<file path="config.mk">
export PLATFORM = ihp-sg13g2
export DESIGN_NAME = seg7_scan
export DESIGN_NICKNAME = d
export VERILOG_FILES = /design/src/rtl/seg7_pkg.sv /design/src/rtl/hex_to_seg7.sv /design/src/rtl/seg7_scan.sv
export SDC_FILE = /design/constraint.sdc
export NUM_CORES = 1
export LEC_CHECK = 0
export BUFFER_PORTS_ARGS = -buffer_cell sg13g2_buf_2
export CORE_ASPECT_RATIO = 0.75
export CORE_MARGIN = 30
export CORE_UTILIZATION = 35
export DETAILED_ROUTE_END_ITERATION = 8
export HOLD_SLACK_MARGIN = 0.15
export SYNTH_ARGS = -nofsm -noshare
export SYNTH_HDL_FRONTEND = slang
export SYNTH_SLANG_ARGS = --single-unit
</file>
<file path="constraint.sdc">
create_clock -name clk -period 2 [get_ports clk]
set_clock_uncertainty 0.15 [all_clocks]
set_input_delay 0.4 -clock clk [delete_from_list [all_inputs] [get_ports clk]]
set_output_delay 0.4 -clock clk [all_outputs]
set_load 0.02 [all_outputs]
</file>
<file path="src/rtl/seg7_pkg.sv">
`default_nettype none
// ============================================================================
//  Module   : seg7_pkg
//  Brief    : Shared constants and helpers for the multiplexed 7-segment
//             scanner: blank levels, hex glyphs, frame record, slot map.
//  Revision : 1.0  initial release
// ============================================================================
package seg7_pkg;

    // All anodes released / all segments dark (both active-low).
    localparam logic [7:0] c_an_blank  = 8'hFF;
    localparam logic [6:0] c_seg_blank = 7'h7F;

    // Active-low glyphs, bit order {g,f,e,d,c,b,a}.
    localparam logic [6:0] c_glyph_0 = 7'b1000000;
    localparam logic [6:0] c_glyph_1 = 7'b1111001;
    localparam logic [6:0] c_glyph_2 = 7'b0100100;
    localparam logic [6:0] c_glyph_3 = 7'b0110000;
    localparam logic [6:0] c_glyph_4 = 7'b0011001;
    localparam logic [6:0] c_glyph_5 = 7'b0010010;
    localparam logic [6:0] c_glyph_6 = 7'b0000010;
    localparam logic [6:0] c_glyph_7 = 7'b1111000;
    localparam logic [6:0] c_glyph_8 = 7'b0000000;
    localparam logic [6:0] c_glyph_9 = 7'b0010000;
    localparam logic [6:0] c_glyph_a = 7'b0001000;
    localparam logic [6:0] c_glyph_b = 7'b0000011;
    localparam logic [6:0] c_glyph_c = 7'b1000110;
    localparam logic [6:0] c_glyph_d = 7'b0100001;
    localparam logic [6:0] c_glyph_e = 7'b0000110;
    localparam logic [6:0] c_glyph_f = 7'b0001110;

    // Snapshot of the display inputs taken once per frame.
    typedef struct packed {
        logic [7:0] mask;
        logic [3:0] d1;
        logic [3:0] d2;
        logic [3:0] d3;
        logic [3:0] d4;
    } frame_t;

    localparam frame_t c_frame_reset = '{mask: 8'hFF, d1: 4'h0, d2: 4'h0, d3: 4'h0, d4: 4'h0};

    // Slot-to-nibble map: slots 0,1,4,5 carry d4,d3,d2,d1; the rest show zero.
    function automatic logic [3:0] slot_nibble(input logic [2:0] slot, input frame_t fr);
        logic [3:0] nib;
        nib = 4'h0;
        case (slot)
            3'd0:    nib = fr.d4;
            3'd1:    nib = fr.d3;
            3'd4:    nib = fr.d2;
            3'd5:    nib = fr.d1;
            default: nib = 4'h0;
        endcase
        return nib;
    endfunction

endpackage
`default_nettype wire

</file>
<file path="src/rtl/hex_to_seg7.sv">
`default_nettype none
// ============================================================================
//  Module   : hex_to_seg7
//  Brief    : Combinational hex nibble to active-low 7-segment glyph decode.
//  Revision : 1.0  initial release
// ============================================================================
module hex_to_seg7
    import seg7_pkg::*;
(
    input  logic [3:0] nibble,
    output logic [6:0] seg
);

    // Plain lookup of the sixteen hex glyphs.
    always_comb begin
        seg = c_seg_blank;
        case (nibble)
            4'h0: seg = c_glyph_0;
            4'h1: seg = c_glyph_1;
            4'h2: seg = c_glyph_2;
            4'h3: seg = c_glyph_3;
            4'h4: seg = c_glyph_4;
            4'h5: seg = c_glyph_5;
            4'h6: seg = c_glyph_6;
            4'h7: seg = c_glyph_7;
            4'h8: seg = c_glyph_8;
            4'h9: seg = c_glyph_9;
            4'hA: seg = c_glyph_a;
            4'hB: seg = c_glyph_b;
            4'hC: seg = c_glyph_c;
            4'hD: seg = c_glyph_d;
            4'hE: seg = c_glyph_e;
            4'hF: seg = c_glyph_f;
            default: seg = c_seg_blank;
        endcase
    end

endmodule
`default_nettype wire

</file>
<file path="src/rtl/seg7_scan.sv">
`default_nettype none
// ============================================================================
//  Module   : seg7_scan
//  Brief    : Eight-slot multiplexed 7-segment scanner with per-slot dead
//             time, frame-latched inputs and registered outputs.
//  Revision : 1.0  initial release
// ============================================================================
module seg7_scan
    import seg7_pkg::*;
#(
    parameter int DIV   = 100000,
    parameter int BLANK = 16
) (
    input  logic       clk,
    input  logic       reset_n,
    input  logic [7:0] anodo,
    input  logic [3:0] d1,
    input  logic [3:0] d2,
    input  logic [3:0] d3,
    input  logic [3:0] d4,
    output logic [7:0] an,
    output logic [6:0] seg,
    output logic       dp,
    output logic       frame_start
);

    localparam int             PW      = (DIV > 1) ? $clog2(DIV) : 1;
    localparam logic [PW-1:0]  c_last  = PW'(DIV - 1);
    localparam logic [PW-1:0]  c_blank = PW'(BLANK);

    logic [PW-1:0] presc_q, presc_d;
    logic [2:0]    idx_q,   idx_d;
    frame_t        frame_q, frame_d;
    logic [7:0]    an_q,    an_d;
    logic [6:0]    seg_q,   seg_d;
    logic          fs_q,    fs_d;

    logic          w_wrap;
    logic          w_load;
    logic [3:0]    w_nib;
    logic [6:0]    w_glyph;

    // Glyph of the nibble belonging to the slot currently being scanned.
    hex_to_seg7 u_glyph (
        .nibble (w_nib),
        .seg    (w_glyph)
    );

    // Next-state logic: prescaler, slot index, frame snapshot and output image.
    // The output image uses frame_d so the cycle that loads a new frame
    // already decodes the new contents.
    always_comb begin
        w_wrap  = (presc_q == c_last);
        presc_d = w_wrap ? '0 : presc_q + 1'b1;
        idx_d   = w_wrap ? idx_q + 3'd1 : idx_q;
        w_load  = (presc_q == '0) && (idx_q == 3'd0);
        frame_d = w_load ? frame_t'{mask: anodo, d1: d1, d2: d2, d3: d3, d4: d4} : frame_q;
        fs_d    = w_load;
        w_nib   = slot_nibble(idx_q, frame_d);
        an_d    = c_an_blank;
        seg_d   = c_seg_blank;
        if ((presc_q >= c_blank) && !frame_d.mask[idx_q]) begin
            an_d  = ~(8'b0000_0001 << idx_q);
            seg_d = w_glyph;
        end
    end

    // State and output registers; reset blanks the display asynchronously.
    always_ff @(posedge clk or negedge reset_n) begin
        if (!reset_n) begin
            presc_q <= '0;
            idx_q   <= 3'd0;
            frame_q <= c_frame_reset;
            an_q    <= c_an_blank;
            seg_q   <= c_seg_blank;
            fs_q    <= 1'b0;
        end else begin
            presc_q <= presc_d;
            idx_q   <= idx_d;
            frame_q <= frame_d;
            an_q    <= an_d;
            seg_q   <= seg_d;
            fs_q    <= fs_d;
        end
    end

    assign an          = an_q;
    assign seg         = seg_q;
    assign dp          = 1'b1;
    assign frame_start = fs_q;

endmodule
`default_nettype wire

</file>
* After elaboration in Yosys (flattened, before gate mapping) *
Memory sizes are Yosys's and may differ from the RTL's.
Cells that the tools add are included.
W data, S select, Z words.

storage, ports and cells
  flip-flop bits (word level) = 60
  bits in read-only memories = 112
  logic and storage cells = 33
  memories = 1

operators by class
  $add $sub $neg = 2
  order comparisons = 2
  equality and inequality tests = 4
  shift-type cells = 1
  multiplexer cells = 7
  bitwise operators = 1
  reduce and logical (&&, ||, !) cells = 5

memory list
  name             words  width  rd ports  clocked after Yosys merged registers in  wr ports  RTL line           text
  (no name shown)  16     7      1         0                                        0         hex_to_seg7.sv:17  case (nibble)

operators by type and width
  operator                 number
  $mux W24                 1
  $add A17 B1 Y17 const B  1
  $eq A17 B17 Y1 const B   1
  $ge A17 B5 Y1 const B    1
  $logic_not A17 Y1        1
  $mux W17                 1
  $pmux W4 S4              1
  $mux W8                  1
  $not A8 Y8               1
  $shl A1 B3 Y8 const A    1
  $mux W7                  1
  $eq A3 B3 Y1 const B     2
  $lt A3 B4 Y1 const B     1
  $add A3 B1 Y3 const B    1
  $bmux W1 S3              1
  $eq A3 B1 Y1 const B     1
  $logic_not A3 Y1         1
  $logic_and A1 B1 Y1      2
  $logic_not A1 Y1         1
  $mux W1                  1

* Logic depth before layout (Yosys ltp) *
Gate-level depths: netlist of the first run.

  word-level depth = 8
  depth in mapped cells = 9
  gate-level depth less buffers = 7

* By module *
From an unflattened synthesis of the first run, not the netlist that was laid out.

unflattened totals
  cells, all modules = 274
  area total of the unflattened synthesis = 5245.3 µm²

by module, submodules not included
  module       times used  cells an instance  area an instance (µm²)
  seg7_scan    1           240                4887.9
  hex_to_seg7  1           34                 357.4

* Worst setup path before layout of the first run *
No wires, ideal clock.

  kind = flip-flop to flip-flop
  start point = reg presc_q[13]
  end point = reg seg_q[3] (netlist: seg[3])
  data arrival time = 1486 ps
  required time = 1712 ps
  setup slack = 226 ps
  stages on the path, launching flop included = 9
  buffers on the path = 1
  period minus slack after synthesis = 1774 ps
  path through = dfrbpq_1 > nor4_2 > nand4_1 > buf_4 > o21ai_1 > nand3b_1 > nand2_1 > mux2_1 > a221oi_1

between the ends
  longest elaborated chain between the ends = 8
  elaborated cells on any way between the ends = 11
  classes of those cells = 1 x order compare; 5 x mux; 4 x reduce/logical; 1 x memory

RTL lines
  item                                                                    RTL line         text
  from (decl)                                                             seg7_scan.sv:31  logic [PW-1:0] presc_q, presc_d;
  from (signal assigned)                                                  seg7_scan.sv:78  presc_q <= presc_d;
  parallel branches: the longest is 7 deep, another holds $mem_v2 Z16 W7  n/a
  $mux W7 (*)                                                             seg7_scan.sv:62  if ((presc_q >= c_blank) && !frame_d.mask[idx_q]) begin
  to (signal assigned)                                                    seg7_scan.sv:75  seg_q <= c_seg_blank;
  to (signal assigned)                                                    seg7_scan.sv:82  seg_q <= seg_d;
  to (decl)                                                               seg7_scan.sv:35  logic [6:0] seg_q, seg_d;

Every way passes the cells marked *. The select of a mux whose other input is x is not followed.
A chain may end at the register's enable or synchronous reset.

* Final worst setup path of the first run *
  start point = reg presc_q[5]
  end point = reg seg_q[3] (netlist: seg[3])

The elaborated chain is that of the path after synthesis.

==> metrics.txt, run 1 <==
Min Clock Period, post-route=around 1.9 ns; NumNets Final=between 400 and 500; clock group share of total power=0.479; critical path type=reg -> reg; Die X=204 µm; Antenna Cells=0; die height=around 170 µm; Routed WL=about 10 mm; # fillers=870; share of cells above drive strength 1=0.170; crit path launch=presc_q[5]$_DFF_PN0_; Remaining DRCs=0; Net Switching=0.000507 W; First-pass DRT Iterations=4; Mapped Cells=308; Final setup viols=0; RD Place Congestion=approximately 0.50; crit path buf inv count=3; largest net degree at the start of global routing=17; Relative slew margins=0.868; area leader, netlist=dfrbpq_1; Post-Syn Area=about 5500 µm²; Setup WS post-layout=0.126 ns; # Taps=0; Worst-Margin Slew=~0.33 ns; Avg Inst Size Synth=17.7 µm²; ys flop type=dfrbpq_1; max-cap violations=0; H-tree depth=4; Lkg Pwr=560 nW; Pwr Density=481 nW/µm²; CTS Buf Count=17; CTS tree=done; hpwl dp=8.30 mm; most frequent cell after synthesis=dfrbpq_1; IO Pins=43; CP max stage cell=dfrbpq_1; CTS root buf=buf_8; Reg clk slew, reported paths=0.03 ns; WL/cell=25.4 µm; top post-synthesis cells by area=dfrbpq_1, mux2_1, nand2_1; Non-Filler Instances=a little over 400; Worst EP arrival=1.88 ns; Ys Warns=1; die area=34300 µm²; final antenna-violating net count=0; total design power=0.00341 W; Seq cells post-synth=60; synthesized net count=~330; CP endpoint kind=flop; # rows=28; outcome=complete, but fails checks; combinational share of power=0.039; Final period util=0.937; CTS sink cnt=60; antenna violations before repair=0; worst path cell trace=nor3_1 -> nand4_1 -> buf_2 -> buf_1 -> buf_1 -> o21ai_1 -> nand3_1 -> a221oi_1 -> or4_1 -> a221oi_1; # port buffers=41; max-fanout violation count=1; Clock Latency Late Sink=0.29 ns; cell class contributing the biggest share of worst-path delay=simple AND/OR/NAND/NOR gates; Layout area overhead=30.0%; DRT iter0 DRCs=119; post-synthesis sequential area ratio=0.538; Initial Util=0.359; internal power=a little under 0.003 W; commonest cells in the netlist=dfrbpq_1, nand2_1, inv_1, nor2_1, mux2_1; Yosys cell types=30; via count=around 2500; worst r2r src=presc_q[5]$_DFF_PN0_; crit-path max cell delay=roughly 0.21 ns; switching fraction of total power=0.149; Critical Path Start Type=flop; first-pass GRT wire length=16.6 mm; Max Transition Viols Final=0; pre-CTS setup slack=0.108 ns; Hold Vio Cnt, Final=0; top cell type's share of synthesized area=0.538; Worst Hold Launch=frame_q[18]$_DFF_PN1_; Core Area=15200 µm²; via/cell ratio=5.98; total placed cells including tap cells=between 300 and 400; GRT Residual Overflow=0; Hold WC Path Type=reg -> reg; CP required=2.00 ns; Reg power frac=0.482; vias in the first global route=2723; violations in the final reports=max-fanout violations; Max Freq=0.534 GHz; Max Root-Sink Buffers=2; hold slack=~0.15 ns; CP max FO=7; GRT Overall Usage=0.0425; worst vdd ir=4840 µV
worst min-delay path, delay by kind of cell (launching register included):
| kind | cells | cell delay, ns |
|---|---|---|
| AND/OR/NAND/NOR | 1 | 0.04 |
| flip-flops | 1 | 0.19 |
| AO/OA/AOI/OAI | 1 | 0.04 |
stage by stage:
stage / instance area, µm² / setup TNS (ns) / utilization
floorplan: 5460 / 0 / -
global placement: 5970 / 0 / 0.393
detailed placement: 5970 / 0 / 0.393
CTS: 7020 / 0 / 0.462
global route: 7100 / -0.00643 / 0.467
finish: 7100 / 0 / 0.467
path summary, 6_finish.rpt:
kind,end,slack (ns),cells after the start
max,seg[3]$_DFF_PN1_,0.13,10
min,frame_q[18]$_DFF_PN1_,0.15,2
max reg2reg,seg[3]$_DFF_PN1_,0.13,10
max in group asynchronous,an[5]$_DFF_PN1_,1.06,3
min in group asynchronous,presc_q[16]$_DFF_PN0_,0.20,1
min reg2reg,frame_q[18]$_DFF_PN1_,0.15,2
cell families after synthesis:
group | count (synthesis) | synth area share
muxes | 16 | 0.0532
other | 1 | 0.00133
and+or+nand+nor | 133 | 0.230
AOI/OAI and AO/OA | 40 | 0.0807
buffers and inverters | 39 | 0.0459
DFF | 60 | 0.538
xor gates and xnor gates | 19 | 0.0505
layout by cell type (no fill, tap or decap), drive strengths merged, types with 6 or more instances in the layout:
| cell | instances |
|---|---|
| and2 | 7 |
| xor2 | 7 |
| or4 | 8 |
| nand3b | 6 |
| o21ai | 13 |
| inv | 29 |
| xnor2 | 12 |
| buf | 96 |
| dlygate4sd3 | 18 |
| nor4 | 14 |
| nor2 | 24 |
| a21oi | 10 |
| mux2 | 16 |
| dfrbpq | 60 |
| nand2b | 7 |
| a221oi | 11 |
| nand2 | 32 |
| nand3 | 9 |
| nand4 | 7 |
| nor3 | 8 |
per-layer routing:
metal | wire length (µm) | track usage
Metal3 | 5470 | 0.0817
Metal2 | 4960 | 0.0887
Metal4 | 43 | 0
Metal5 | 0 | 0
power by group through the flow:
stage / combinational (W) / sequential (W) / clock, W
3_5_place_dp: 0.000114 / 0.00166 / 0
3_3_place_gp: 0.000114 / 0.00166 / 0
4_1_cts: 0.000134 / 0.00164 / 0.00166
2_1_floorplan: 0.0000591 / 0.00165 / 0
5_1_grt: 0.000149 / 0.00165 / 0.00171
6_report: 0.000135 / 0.00164 / 0.00163
timing repair:
item                                    4_1_cts  5_1_grt
endpoints found under the setup margin        0        9
resized for setup                             0        8
hold buffers                                 17        1
setup buffers                                 0        4
endpoints found under the hold margin        15        1
layout make-up:
cell class	instances	area, µm²	share of cell area
flip-flops and latches	60	2940	0.414
clock inverters	4	21.8	0.00307
inverters	25	136	0.0192
clock buffers	17	749	0.106
multi-input cells	208	2290	0.322
repair buffers	97	954	0.134
tie cells	1	7.26	0.00102
state kept, by name (all words and copies together), names as in the netlist:
| name | count |
|---|---|
| frame_start | 1 |
| frame_q | 24 |
| idx_q | 3 |
| presc_q | 17 |
| seg | 7 |
| an | 8 |
Note: power is estimated with default switching activity, not from simulation.
==> inputs of run 2 (changes only) <==
Settings changed: SYNTH_HIERARCHICAL set to 1.
==> metrics.txt, run 2 <==
violations in the final reports=max-fanout violations; Layout area overhead=30.4%; crit-path max cell delay=0.20 ns; antenna violations before repair=0; post-synthesis sequential area ratio=0.560; GRT Residual Overflow=0; most frequent cell after synthesis=dfrbpq_1; most frequent cells in the layout=dfrbpq_1, buf_2, buf_1; # Taps=0; top cell type's share of synthesized area=0.560; commonest non-fill, non-tap cell in the layout=dfrbpq_1; hold depth=1; WL/cell=~25 µm; Post-Syn Area=between 5000 and 6000 µm²; Final period util=0.937; cell class contributing the biggest share of worst-path delay=simple AND/OR/NAND/NOR gates; outcome=complete, but fails checks; DRT iter0 DRCs=127; crit path buf inv count=3; Ys Warns=4; Reg clk slew, reported paths=0.03 ns; first-pass GRT wire length=14.9 mm; Relative slew margins=0.864; hold endpoint=presc_q[11]$_DFF_PN0_; CP required=2.01 ns; Worst Hold Launch=presc_q[11]$_DFF_PN0_; Max Root-Sink Buffers=2; max-cap violations=0; top post-synthesis cells by area=dfrbpq_1, mux2_1, nand2_1; commonest cells in the netlist=dfrbpq_1, inv_1, nand2_1, o21ai_1, nor2_1; fin util=0.475; critical path type=reg -> reg; Core Area=roughly 14000 µm²; Antenna Cells=0; Most flops, register=frame_q; Routed WL=9.61 mm; Max Freq=around 0.53 GHz; Hold Vio Cnt, Final=0; die area=33400 µm²; total design power=~0.0034 W; Mapped Cells=approximately 270; ys flop type=dfrbpq_1; Final setup viols=0; Min Clock Period, post-route=1.87 ns; First-pass DRT Iterations=4; Critical Path Start Type=flop; Lkg Pwr=roughly 530 nW; Worst EP arrival=1.88 ns; Remaining DRCs=0; R2R Setup Slk=0.13 ns; share of cells above drive strength 1=0.212; CTS root buf=buf_8; Hold WC Path Type=reg -> reg; reg2reg end=seg[6]$_DFF_PN1_; Seq cells post-synth=60; area leader, netlist=dfrbpq_1; NumNets Final=between 400 and 500; synthesized net count=300; Pwr Density=500 nW/µm²; H-tree depth=4; Yosys cell types=33; via/cell ratio=around 5.7; CTS tree=done; IO Pins=43; Max Transition Viols Final=0; CP endpoint kind=flop; CP max FO=7; Worst Reg-to-Reg Cells=12; worst r2r src=presc_q[11]$_DFF_PN0_; die height=166 µm; Largest register FFs=24; Avg Inst Size Synth=between 15 and 20 µm²; Initial Util=0.364; max-fanout violation count=1; Worst-Margin Slew=0.340 ns; Setup WS post-layout=about 0.13 ns; pre-CTS setup slack=0.0229 ns; Clock Latency Late Sink=0.29 ns; CP max stage cell=dfrbpq_2; post-route setup TNS=0 ns; hpwl dp=between 7 and 8 mm; final antenna-violating net count=0; via count=2195; GRT Overall Usage=0.0398; Die X=201 µm; CTS sink cnt=60; vias in the first global route=2399; largest net degree at the start of global routing=17; # rows=27; # port buffers=41; worst path cell trace=nor4_2 -> nand4_1 -> or2_1 -> buf_2 -> a22oi_1 -> a221oi_1 -> buf_2 -> buf_1 -> and2_2 -> a21oi_1 -> o21ai_1 -> a21oi_1; # fillers=820; Crit. path cell count=12; RD Place Congestion=a little over 0.5; worst vdd ir=16700 µV; CTS Buf Count=17; hold slack=0.145 ns
==> run 2: changes by cell type after synthesis, sizes merged, moves of 7 or more <==
| cell | before | now |
|---|---|---|
| nor4 | 14 | 5 |
| nor2b | 1 | 8 |
| o21ai | 13 | 20 |
| nand2 | 32 | 25 |
| or4 | 8 | 0 |
==> run 2: logic make-up (layout without fill, tap and decap cells) <==
family          Yosys count  count (layout)  share of synthesized area
xor+xnor                 18              18                     0.0498
mux                      18              18                     0.0737
buf+inv                  41             149                     0.0706
other cells               1               1                    0.00138
simple gates             93              93                      0.163
compound gates           43              43                     0.0809
flops                    60              60                      0.560
==> run 2: stage by stage <==
stage,instance area [µm²],std cells
floorplan,5250,274
global placement,5640,333
detailed placement,5640,333
CTS,6730,374
global route,6840,382
finish,6840,382
==> run 2: repair_timing <==
| item | 4_1_cts | 5_1_grt |
|---|---|---|
| hold buffers | 20 | 0 |
| setup buffers | 0 | 8 |
| resized for setup | 0 | 16 |
| endpoints found under the setup margin | 0 | 8 |
| hold endpoints to repair | 18 | 0 |
==> run 2: worst max path at each step <==
stage	startpoint	end	slack [ns]
finish	presc_q[11]$_DFF_PN0_	seg[6]$_DFF_PN1_	0.13
global placement	presc_q[13]$_DFF_PN0_	seg[3]$_DFF_PN1_	0.07
global route	presc_q[11]$_DFF_PN0_	seg[6]$_DFF_PN1_	-0.003
detailed placement	presc_q[13]$_DFF_PN0_	seg[3]$_DFF_PN1_	0.02
CTS	presc_q[13]$_DFF_PN0_	seg[3]$_DFF_PN1_	0.01
floorplan	presc_q[13]$_DFF_PN0_	seg[3]$_DFF_PN1_	0.08
==> run 2: per-layer routing <==
metal	part of all wire	routed length [µm]	track usage
Metal2	0.47	4510	0.0823
Metal3	0.51	4930	0.0770
Metal5	0	0	0
Metal4	0.018	170	0
==> run 2: area by class of cell <==
class | instances | area, µm² | share of cell area
clock inverters | 4 | 21.8 | 0.00318
inverters | 26 | 147 | 0.0215
flip-flops and latches | 60 | 2940 | 0.430
repair buffers | 102 | 1010 | 0.148
clock buffers | 17 | 749 | 0.110
tie cells | 1 | 7.26 | 0.00106
multi-input cells | 172 | 1960 | 0.287
==> run 2: power by group <==
group          internal [W]  switching (W)
sequential          0.00163      0.0000106
combinational     0.0000727      0.0000635
clock               0.00120       0.000437
